==> config.mk <==
export PLATFORM = ihp-sg13g2
export DESIGN_NAME = fetch_stage
export DESIGN_NICKNAME = d
export VERILOG_FILES = /design/src/rtl/fetch_stage.sv
export SDC_FILE = /design/constraint.sdc
export NUM_CORES = 1
export LEC_CHECK = 0
export ABC_AREA = 0
export BUFFER_PORTS_ARGS = -buffer_cell sg13g2_buf_1
export CAP_MARGIN = 10
export CORE_UTILIZATION = 31
export CTS_BUF_LIST = sg13g2_buf_4
export CTS_CLUSTER_SIZE = 5
export DETAILED_ROUTE_END_ITERATION = 8
export PLACE_DENSITY = 0.61
export SYNTH_ARGS = -nofsm -noshare
export SYNTH_HDL_FRONTEND = slang
export SYNTH_SLANG_ARGS = --single-unit
==> constraint.sdc <==
create_clock -name clk_i -period 4.6 [get_ports clk_i]
set_input_delay 0.92 -clock clk_i [delete_from_list [all_inputs] [get_ports clk_i]]
set_output_delay 0.92 -clock clk_i [all_outputs]
set_load 0.01 [all_outputs]
==> src/rtl/fetch_stage.sv <==
// ============================================================================
// fetch_stage
// ----------------------------------------------------------------------------
// Instruction fetch stage of the multi-cycle core, sitting directly in front
// of decode_stage. It owns the program counter and issues one request per
// instruction on the instruction-memory req/gnt/rvalid interface. The returned
// word is held in an instruction register and presented to decode until the
// core acknowledges it. The next PC is then PC+4 or a resolved branch/jump
// target. A flush restarts fetching at RESET_PC from any state.
//
// Optional feature macro: FETCH_PERF_CNT_EN
//   When defined, adds fetch_count_o, a free-running count of acknowledged
//   instructions. It is cleared only by reset and wraps at 2^32.
//
// Ports
//   clk_i            in   clock, rising edge
//   rst_i            in   asynchronous active-high reset
//   mem_req_o        out  fetch request valid
//   mem_addr_o       out  fetch byte address (current PC while requesting)
//   mem_gnt_i        in   memory accepts the request this cycle
//   mem_rvalid_i     in   response word valid
//   mem_rdata_i      in   response instruction word
//   instr_valid_o    out  instruction_o / pc_o hold a valid instruction
//   instruction_o    out  instruction register contents for decode
//   pc_o             out  PC of instruction_o
//   instr_ack_i      in   core finished the held instruction; fetch the next
//   branch_taken_i   in   qualified by instr_ack_i: next PC is branch_target_i
//   branch_target_i  in   redirect target (bits [1:0] ignored)
//   flush_i          in   discard in-flight work, restart at RESET_PC
//   fetch_count_o    out  acknowledged-instruction count (FETCH_PERF_CNT_EN only)
// ============================================================================

package params_pkg;
    parameter int INSTR_WIDTH = 32;
    typedef logic [INSTR_WIDTH-1:0] instruction_t;
endpackage

module fetch_stage
    import params_pkg::*;
#(
    parameter int                    ADDR_WIDTH = 32,
    parameter logic [ADDR_WIDTH-1:0] RESET_PC   = 'h0000_0000
) (
    input  logic                   clk_i,
    input  logic                   rst_i,
    output logic                   mem_req_o,
    output logic [ADDR_WIDTH-1:0]  mem_addr_o,
    input  logic                   mem_gnt_i,
    input  logic                   mem_rvalid_i,
    input  logic [INSTR_WIDTH-1:0] mem_rdata_i,
    output logic                   instr_valid_o,
    output instruction_t           instruction_o,
    output logic [ADDR_WIDTH-1:0]  pc_o,
    input  logic                   instr_ack_i,
    input  logic                   branch_taken_i,
    input  logic [ADDR_WIDTH-1:0]  branch_target_i,
    input  logic                   flush_i
`ifdef FETCH_PERF_CNT_EN
    ,
    output logic [31:0]            fetch_count_o
`endif
);

    // Request the word, wait for its response, hold it for decode.
    typedef enum logic [1:0] {
        S_REQ  = 2'd0,
        S_WAIT = 2'd1,
        S_HOLD = 2'd2
    } state_t;

    state_t                  state;
    state_t                  state_next;
    logic [ADDR_WIDTH-1:0]   pc;
    logic [ADDR_WIDTH-1:0]   pc_next;
    instruction_t            ir;
    instruction_t            ir_next;
    logic                    kill;
    logic                    kill_next;
    logic [ADDR_WIDTH-1:0]   target_aligned;
    logic [ADDR_WIDTH-1:0]   pc_plus4;
    logic                    ack_accepted;

    // Redirect targets are always word aligned. The low two bits are
    // cleared here, so a misaligned target from execute cannot leak into the PC.
    assign target_aligned = branch_target_i & ~ADDR_WIDTH'(3);

    // Sequential increment wraps naturally at 2^ADDR_WIDTH.
    assign pc_plus4 = pc + ADDR_WIDTH'(4);

    // An acknowledge only counts when it is not overridden by a flush.
    assign ack_accepted = (state == S_HOLD) && instr_ack_i && !flush_i;

    // State register together with the datapath registers it governs.
    // Asserting reset mid-transaction abandons any outstanding response. The
    // memory side is expected to be reset alongside, so nothing is drained.
    always_ff @(posedge clk_i or posedge rst_i) begin
        if (rst_i) begin
            state <= S_REQ;
            pc    <= RESET_PC;
            ir    <= '0;
            kill  <= 1'b0;
        end else begin
            state <= state_next;
            pc    <= pc_next;
            ir    <= ir_next;
            kill  <= kill_next;
        end
    end

    // Next-state and datapath update logic.
    // The kill flag marks a response that is still owed by memory but belongs
    // to work discarded by a flush. The response has to be drained before the
    // next request, so a flushed WAIT stays put until rvalid and then drops
    // the word. A flush overrides any PC update chosen by the state decode,
    // including an acknowledge with a taken branch in the same cycle.
    always_comb begin
        state_next = state;
        pc_next    = pc;
        ir_next    = ir;
        kill_next  = kill;

        case (state)
            S_REQ: begin
                if (mem_gnt_i) begin
                    state_next = S_WAIT;
                    kill_next  = flush_i;
                end
            end

            S_WAIT: begin
                if (mem_rvalid_i) begin
                    if (kill || flush_i) begin
                        kill_next  = 1'b0;
                        state_next = S_REQ;
                    end else begin
                        ir_next    = mem_rdata_i;
                        state_next = S_HOLD;
                    end
                end else if (flush_i) begin
                    kill_next = 1'b1;
                end
            end

            S_HOLD: begin
                if (flush_i) begin
                    state_next = S_REQ;
                end else if (instr_ack_i) begin
                    state_next = S_REQ;
                    pc_next    = branch_taken_i ? target_aligned : pc_plus4;
                end
            end

            default: begin
                state_next = S_REQ;
                kill_next  = 1'b0;
            end
        endcase

        if (flush_i) begin
            pc_next = RESET_PC;
        end
    end

    // Output decode from registered state only.
    // All outputs are forced low while reset is held. Otherwise the REQ
    // reset state would assert a request before reset is released.
    always_comb begin
        mem_req_o     = 1'b0;
        mem_addr_o    = '0;
        instr_valid_o = 1'b0;
        instruction_o = '0;
        pc_o          = '0;

        if (!rst_i) begin
            case (state)
                S_REQ: begin
                    mem_req_o  = 1'b1;
                    mem_addr_o = pc;
                end
                S_HOLD: begin
                    instr_valid_o = 1'b1;
                    instruction_o = ir;
                    pc_o          = pc;
                end
                default: begin
                end
            endcase
        end
    end

`ifdef FETCH_PERF_CNT_EN
    logic [31:0] fetch_count;

    // Count of acknowledged instructions. A flush does not clear this counter,
    // and an acknowledge cancelled by a flush is not counted.
    always_ff @(posedge clk_i or posedge rst_i) begin
        if (rst_i) begin
            fetch_count <= '0;
        end else if (ack_accepted) begin
            fetch_count <= fetch_count + 32'd1;
        end
    end

    assign fetch_count_o = fetch_count;
`else
    logic unused_ack;

    // Without the counter, the qualified acknowledge has no consumer.
    assign unused_ack = ack_accepted;
`endif

endmodule

==> results of run 1 <==
[worst reg2reg max path, stage by stage (launching register included)]
cell and delay [ns]:
dfrbpq_1 0.19, buf_1 0.15, nand2_1 0.08, nor4_1 0.58, buf_1 0.32, buf_1 0.25, mux2_1 0.22
[how the worst min path moves through the flow]
| stage | from | endpoint |
|---|---|---|
| after CTS | ir[9] | ir[9] |
| after global placement | ir[20] | ir[20] |
| after detailed placement | ir[9] | ir[9] |
| after global routing | ir[26] | ir[26] |
| final | ir[9] | ir[9] |
| after floorplan | ir[4] | ir[4] |
[registers in the layout, summed over array words and instances (netlist names)]
| name | flops |
|---|---|
| state | 2 |
| kill | 1 |
| pc | 30 |
| ir | 32 |
[final cells by class]
| class | count | area (sq um) | area share |
|---|---|---|---|
| clock buffer | 17 | 247 | 0.0284 |
| clock inverter | 15 | 81.6 | 0.00939 |
| multi-input combinational | 344 | 3520 | 0.405 |
| sequential | 65 | 3180 | 0.366 |
| tie | 4 | 29.0 | 0.00334 |
| inverter | 15 | 81.6 | 0.00939 |
| timing repair buffer | 213 | 1550 | 0.178 |
[through the flow]
stage / instances / hold WS [ns] / setup slack (ns)
floorplan: 486 / 0.298 / 2.22
global placement: 641 / 0.308 / 1.40
detailed placement: 641 / 0.309 / 1.36
CTS: 673 / 0.323 / 1.35
global route: 673 / 0.334 / 1.19
finish: 673 / 0.319 / 1.45
[cells by family (layout without fill, tap and decap cells)]
logic type / after synthesis / in the layout / share of synthesized area
multiplexers: 34 / 34 / 0.0828
flip-flops: 65 / 65 / 0.427
AO/OA/AOI/OAI: 82 / 82 / 0.107
buffers and inverters: 73 / 260 / 0.0986
other: 1 / 4 / 0.000974
AND/OR/NAND/NOR: 228 / 228 / 0.283
[cells in the final DEF, fill, tap and decap left out]
master    netlist  routed
a21oi_1        24      24
nor4_1         11      11
nand4_1        18      18
buf_1          37     213
mux2_1         34      34
or2_1           1       1
nor3_1         13      13
tielo           1       4
a221oi_1        1       1
and2_1        103     103
or4_1           3       3
nor2_2          2       2
nor2_1         16      16
nor2b_1         1       1
buf_4           9      17
nand2b_1        9       9
nand3b_1        2       2
inv_1          15      30
dfrbpq_1       65      65
o21ai_1        33      33
or2_2           1       1
nand2_1        24      24
nand3_1        19      19
and3_1          2       2
a21o_1          4       4
a22oi_1        20      20
nor4_2          1       1
or3_1           1       1
and4_1          1       1
[layer usage]
metal,track usage,vias up,share of wire
Metal3,0.121,75,0.49
Metal2,0.161,1822,0.48
Metal5,0,-,0
Metal4,0.00198,0,0.028
Metal1,-,2056,-
[where the power goes]
part,switching (mW),internal (mW),total [mW]
Combinational,0.0887,0.107,0.195
Clock,0.152,0.144,0.297
Sequential,0.0499,0.967,1.02
==> impl_metrics.env, run 1 <==
export IMPL_status="complete, but fails checks"
export IMPL_violations="fanout limit"
export IMPL_power_density_nw_per_um2=174
export IMPL_cp_max_fo=8
export IMPL_period_needed_ns=3.15
export IMPL_cts_root_buf="buf_4"
export IMPL_worst_path_buf_inv=5
export IMPL_yosysTopAreaCell="dfrbpq_1"
export IMPL_critPathMostFrequentCell="buf_1"
export IMPL_synth_area_sq_um=7450
export IMPL_startpoint="rst_i"
export IMPL_clk_pin_slew_ns=0.04
export IMPL_synth_area_per_cell_sq_um=15.4
export IMPL_fin_util=0.372
export IMPL_tap_cells=0
export IMPL_clock_skew_ns=0.00450
export IMPL_area_growth_pct=16.7
export IMPL_cts_setup_buffers=0
export IMPL_finalMaxSlewViolations=0
export IMPL_vias=3953
export IMPL_grt_pass1_vias=4201
export IMPL_diodes=0
export IMPL_metal3_length_microns=9350
export IMPL_globalRouteTotalUtil=0.0702
export IMPL_boundaryPins=169
export IMPL_cp_data_required_time_ns=3.68
export IMPL_hold_class="flip-flop to flip-flop"
export IMPL_hpwl_microns=15300
export IMPL_final_nets=731
export IMPL_worst_slew_pin_slew_ns=0.740
export IMPL_start_kind="input port"
export IMPL_max_freq_mhz=318
export IMPL_cts_buffer_depth=2
export IMPL_hold_depth=1
export IMPL_synthFlopType="dfrbpq_1"
export IMPL_worst_path_stages=7
export IMPL_fin_crit_sh=0.684
export IMPL_finalSetupViolCount=0
export IMPL_start_util=0.319
export IMPL_routed_via_density=5.87
export IMPL_portBuffers=162
export IMPL_grt_max_degree=17
export IMPL_fin_area_sq_um=8690
export IMPL_tritoncts="built"
export IMPL_ys_top_cells_by_count="and2_1 (103), dfrbpq_1 (65), buf_1 (37), mux2_1 (34), o21ai_1 (33)"
export IMPL_crit_type="input port to output pin"
export IMPL_leakage_nw=938
export IMPL_ys_ff_latch=65
export IMPL_rows=40
export IMPL_endpoint_kind="output pin"
export IMPL_cp_cell_sequence="buf_1 -> nor3_1 -> buf_1 -> buf_1 -> buf_1 -> and2_1 -> buf_1"
export IMPL_ant_nets=0
export IMPL_synth_seq_area_share=0.427
export IMPL_die_area_sq_um=36100
export IMPL_drv_cap=0
export IMPL_h_tree_depth=4
export IMPL_drtIter0Drc=220
export IMPL_coreArea_sq_um=23400
export IMPL_r2r_slack_ns=2.69
export IMPL_power_mw=1.51
export IMPL_metal4_length_microns=526
export IMPL_synth_distinct_cells=31
export IMPL_reg2reg_from="state[0]"
export IMPL_metal2_length_microns=9100
export IMPL_cts_sinks=65
export IMPL_wire_per_inst_microns=28.2
export IMPL_placed_area_sq_um=8360
export IMPL_cts_resized=0
export IMPL_place_congestion=0.565
export IMPL_rsz0062_at_grt="no"
export IMPL_hold_buffers=0
export IMPL_crit_path_max_incr_delay_ns=0.39
export IMPL_fillers=1577
export IMPL_synth_cells=483
export IMPL_peakVddDrop_mv=0.689
export IMPL_layout_drive_gt1_share=0.0312
export IMPL_synth_area_leaders="dfrbpq_1 (43%), and2_1 (13%), mux2_1 (8.3%)"
export IMPL_grt_antenna_before_repair=0
export IMPL_worst_path_dominant_cell_family="buffers and inverters"
export IMPL_clk_latency_ns=0.29
export IMPL_synth_top_area_share=0.427
export IMPL_yosysMostFrequentCell="and2_1"
export IMPL_grt_overflow_total=0
export IMPL_r2r_end="ir[23]"
export IMPL_drt_pass1_iter_count=4
export IMPL_arrival_ns=2.23
export IMPL_final_setup_tns_ns=0
export IMPL_drc=0
export IMPL_reg2reg_depth=6
export IMPL_die_width_microns=190
export IMPL_ys_warn_count=1
export IMPL_die_height_microns=190
export IMPL_hold_viol=0
export IMPL_grt_pass1_wl_microns=28800
export IMPL_endpoint="pc_o[21]"
export IMPL_cts_made_buffers=17
export IMPL_slew_headroom=0.705
export IMPL_wl_microns=19000
export IMPL_cp_slowest_cell="nor3_1"
export IMPL_drv_fanout=1
Note: power is estimated with default switching activity, not from simulation.
==> run 2, diff against run 1 <==
==> constraint.sdc (replaced) <==
create_clock -name clk_i -period 3.15 [get_ports clk_i]
set_input_delay 0.63 -clock clk_i [delete_from_list [all_inputs] [get_ports clk_i]]
set_output_delay 0.63 -clock clk_i [all_outputs]
set_load 0.01 [all_outputs]
==> impl_metrics.env, run 2 (synthesized netlist as in run 1, its figures left out) <==
export IMPL_cts_buffer_depth=2
export IMPL_wire_per_inst_microns=28.3
export IMPL_regMostFlops="ir"
export IMPL_crit_path_max_incr_delay_ns=0.62
export IMPL_drtIter0Drc=222
export IMPL_area_growth_pct=16.8
export IMPL_rsz0062_at_grt="no"
export IMPL_ant_nets=0
export IMPL_metal4_length_microns=395
export IMPL_seq_area_sq_um=3180
export IMPL_critPathMostFrequentCell="buf_1"
export IMPL_grt_pass1_wl_microns=29100
export IMPL_worst_path_buf_inv=3
export IMPL_power_mw=2.21
export IMPL_drt_pass1_iter_count=4
export IMPL_hpwl_microns=15300
export IMPL_final_setup_tns_ns=0
export IMPL_hold_buffers=0
export IMPL_die_area_sq_um=36100
export IMPL_die_height_microns=190
export IMPL_cp_max_fo=8
export IMPL_metal3_length_microns=9530
export IMPL_multiInputGateArea_sq_um=3520
export IMPL_placed_area_sq_um=8370
export IMPL_instances_no_fill=673
export IMPL_cts_root_buf="buf_4"
export IMPL_start_util=0.319
export IMPL_coreArea_sq_um=23400
export IMPL_max_freq_mhz=407
export IMPL_peakVddDrop_mv=1.25
export IMPL_grt_pass1_vias=4143
export IMPL_mostFrequentLayoutCells="buf_1 (210), and2_1 (103), dfrbpq_1 (65), mux2_1 (34), o21ai_1 (33)"
export IMPL_endpoint_kind="output pin"
export IMPL_boundaryPins=169
export IMPL_power_density_nw_per_um2=254
export IMPL_portBuffers=162
export IMPL_cp_slowest_cell="nor3_1"
export IMPL_finalSetupViolCount=0
export IMPL_grt_max_degree=17
export IMPL_p_switching_mw=0.424
export IMPL_drv_cap=0
export IMPL_slew_headroom=0.669
export IMPL_combPwrFrac=0.130
export IMPL_grt_overflow_total=0
export IMPL_clk_pin_slew_ns=0.04
export IMPL_fin_crit_sh=0.780
export IMPL_h_tree_depth=4
export IMPL_cts_made_buffers=17
export IMPL_internal_power_mw=1.78
export IMPL_arrival_ns=1.83
export IMPL_crit_type="input port to output pin"
export IMPL_dp_cells=641
export IMPL_cp_cell_sequence="buf_1 -> nor3_1 -> buf_1 -> and2_1 -> buf_1"
export IMPL_start_kind="input port"
export IMPL_largest_reg_flops=32
export IMPL_die_width_microns=190
export IMPL_grt_antenna_before_repair=0
export IMPL_fin_area_sq_um=8700
export IMPL_cts_sinks=65
export IMPL_cts_resized=0
export IMPL_clock_skew_ns=0.00519
export IMPL_place_congestion=0.584
export IMPL_cp_data_required_time_ns=2.52
export IMPL_final_common_cell="buf_1"
export IMPL_vias=3963
export IMPL_worst_slew_pin_slew_ns=0.829
export IMPL_holdWs_ns=0.319
export IMPL_final_nets=731
export IMPL_drv_fanout=1
export IMPL_tap_cells=0
export IMPL_period_needed_ns=2.46
export IMPL_drc=0
export IMPL_swShare=0.192
export IMPL_seqPwrFrac=0.673
export IMPL_wl_microns=19000
export IMPL_tritoncts="built"
export IMPL_top_regs="ir x32, pc x30, state x2"
export IMPL_diodes=0
export IMPL_worst_path_dominant_cell_family="simple AND/OR/NAND/NOR gates"
export IMPL_cts_setup_buffers=0
export IMPL_leakage_nw=947
export IMPL_globalRouteTotalUtil=0.0705
export IMPL_routed_via_density=5.89
export IMPL_hold_viol=0
export IMPL_hold_class="flip-flop to flip-flop"
export IMPL_finalMaxSlewViolations=0
export IMPL_clkPwrFrac=0.197
export IMPL_clk_latency_ns=0.28
export IMPL_fillers=1527
export IMPL_layout_drive_gt1_share=0.0357
export IMPL_status="complete, but fails checks"
export IMPL_metal2_length_microns=9090
export IMPL_rows=40
export IMPL_violations="fanout limit"
==> run 2: cell count changes in the layout (fill, tap and decap cells not counted) <==
cell and change:
buf_2 +3, buf_1 -3
==> run 2: layout make-up <==
class	count	area share
Clock buffer	17	0.0284
Multi-Input combinational cell	344	0.405
Inverter	15	0.00939
Tie cell	4	0.00334
Sequential cell	65	0.366
Clock inverter	15	0.00939
Timing Repair Buffer	213	0.178
==> run 2: routing by layer <==
layer   track usage  part of all wire  vias to the layer above
Metal5            0           0.00063                        -
Metal4            0             0.021                        3
Metal3        0.123              0.50                       92
Metal2        0.163              0.48                     1807
Metal1            -                 -                     2061
==> run 2: per-stage QoR <==
step / setup WS, ns / util
floorplan: 1.17 / -
finish: 0.692 / 0.372
global placement: 0.620 / 0.358
CTS: 0.601 / 0.372
global route: 0.493 / 0.372
detailed placement: 0.610 / 0.358
==> run 2: path summary, 6_finish.rpt <==
kind / startpoint / end / slack, ns / depth (start not counted)
worst max register to register: pc[3] / pc[21] / 1.25 / 6
min in group asynchronous: rst_i / ir[16] / 0.75 / 2
worst min register to register: ir[2] / ir[2] / 0.32 / 1
max in group asynchronous: rst_i / pc[11] / 1.75 / 5
worst min-delay path: ir[2] / ir[2] / 0.32 / 1
worst max-delay path: rst_i / mem_addr_o[15] / 0.69 / 5
==> run 2: worst register-to-register path, stage delays in order, from the launching register on <==
cell,delay [ns]
dfrbpq_1,0.25
nand3_1,0.34
nor4_1,0.60
buf_1,0.28
and3_1,0.16
a22oi_1,0.06
o21ai_1,0.08
==> run 2: power groups by stage <==
stage                     registers (mW)  clock network, mW  logic [mW]
after global placement              1.49                  0       0.277
after CTS                           1.48              0.450       0.291
after global routing                1.50              0.489       0.317
final                               1.48              0.435       0.286
after floorplan                     1.47                  0       0.212
after detailed placement            1.50                  0       0.282
==> run 3, diff against run 2 <==
==> constraint.sdc (replaced) <==
create_clock -name clk_i -period 2.6 [get_ports clk_i]
set_input_delay 0.52 -clock clk_i [delete_from_list [all_inputs] [get_ports clk_i]]
set_output_delay 0.52 -clock clk_i [all_outputs]
set_load 0.01 [all_outputs]
==> impl_metrics.env, run 3 (synthesized netlist as in run 1, its figures left out) <==
export IMPL_final_setup_tns_ns=0
export IMPL_drtIter0Drc=256
export IMPL_mostFrequentLayoutCells="buf_1 (217), and2_1 (103), dfrbpq_1 (65), mux2_1 (34), o21ai_1 (33)"
export IMPL_period_needed_ns=2.11
export IMPL_power_density_nw_per_um2=306
export IMPL_crit_type="input port to output pin"
export IMPL_drt_pass1_iter_count=4
export IMPL_drv_cap=0
export IMPL_grt_pass1_wl_microns=28800
export IMPL_leakage_nw=946
export IMPL_cts_sinks=65
export IMPL_grt_antenna_before_repair=0
export IMPL_largest_reg_flops=32
export IMPL_die_width_microns=190
export IMPL_area_growth_pct=17.3
export IMPL_globalRouteTotalUtil=0.0699
export IMPL_hpwl_microns=15400
export IMPL_wire_per_inst_microns=28.3
export IMPL_arrival_ns=1.59
export IMPL_regMostFlops="ir"
export IMPL_clock_skew_ns=0.00568
export IMPL_h_tree_depth=4
export IMPL_tap_cells=0
export IMPL_max_freq_mhz=475
export IMPL_layout_drive_gt1_share=0.0339
export IMPL_fin_crit_sh=0.810
export IMPL_routed_via_density=5.99
export IMPL_hold_class="flip-flop to flip-flop"
export IMPL_vias=4067
export IMPL_start_kind="input port"
export IMPL_drv_fanout=1
export IMPL_rsz0062_at_grt="no"
export IMPL_final_common_cell="buf_1"
export IMPL_finalSetupViolCount=0
export IMPL_rows=40
export IMPL_cts_made_buffers=17
export IMPL_start_util=0.319
export IMPL_peakVddDrop_mv=1.98
export IMPL_fin_util=0.374
export IMPL_fillers=1532
export IMPL_portBuffers=162
export IMPL_hold_buffers=0
export IMPL_clk_pin_slew_ns=0.04
export IMPL_cts_root_buf="buf_4"
export IMPL_endpoint_kind="output pin"
export IMPL_status="complete, but fails checks"
export IMPL_metal2_length_microns=9150
export IMPL_final_nets=737
export IMPL_cp_max_fo=8
export IMPL_cts_buffer_depth=2
export IMPL_diodes=0
export IMPL_metal4_length_microns=591
export IMPL_grt_max_degree=17
export IMPL_die_height_microns=190
export IMPL_instances_no_fill=679
export IMPL_finalMaxSlewViolations=0
export IMPL_hold_viol=0
export IMPL_violations="fanout limit"
export IMPL_wl_microns=19200
export IMPL_cp_data_required_time_ns=2.08
export IMPL_drc=0
export IMPL_ant_nets=0
export IMPL_power_mw=2.67
export IMPL_top_regs="ir x32, pc x30, state x2"
export IMPL_worst_slew_pin_slew_ns=0.467
export IMPL_boundaryPins=169
export IMPL_reg2reg_depth=6
export IMPL_grt_overflow_total=0
export IMPL_die_area_sq_um=36100
export IMPL_cts_resized=0
export IMPL_place_congestion=0.570
export IMPL_tritoncts="built"
export IMPL_metal3_length_microns=9440
export IMPL_slew_headroom=0.814
export IMPL_coreArea_sq_um=23400
export IMPL_cts_setup_buffers=0
export IMPL_grt_pass1_vias=4203
export IMPL_hold_depth=1
export IMPL_clk_latency_ns=0.28
export IMPL_r2r_slack_ns=0.83
export IMPL_dp_cells=647
run 3: area by class of cell:
cell class | instances | area [sq um] | share of cell area
inverters | 15 | 81.6 | 0.00934
clock buffers | 17 | 247 | 0.0282
repair buffers | 219 | 1590 | 0.182
clock inverters | 15 | 81.6 | 0.00934
tie cells | 4 | 29.0 | 0.00332
flip-flops and latches | 65 | 3180 | 0.364
multi-input cells | 344 | 3520 | 0.403
run 3: path summary, 6_finish.rpt:
path                         from        to
max                         rst_i  pc_o[19]
max in group asynchronous   rst_i    ir[13]
max reg2reg                 pc[3]    pc[28]
min                        ir[11]    ir[11]
min in group asynchronous   rst_i    ir[20]
min reg2reg                ir[11]    ir[11]
run 3: power by group:
part	total, mW	internal [mW]	switching, mW
sequential	1.80	1.71	0.0878
combinational	0.348	0.191	0.157
clock	0.528	0.255	0.272
run 3: metal layers:
metal   global-route usage  share of wire
Metal5                   0         0.0021
Metal4             0.00173          0.031
Metal3               0.121           0.49
Metal2               0.161           0.48
run 3: through the flow:
stage               cell area, sq um  hold WS, ns  setup slack [ns]
detailed placement              8410        0.309             0.454
global placement                8410        0.308             0.475
floorplan                       7470        0.298             0.735
CTS                             8740        0.325             0.450
global route                    8740        0.331             0.307
finish                          8740        0.322             0.495
run 3: critical path, cell delays in order:
cell	delay, ns
buf_1	0.08
nor3_1	0.34
buf_2	0.24
buf_1	0.18
and2_1	0.13
buf_1	0.09
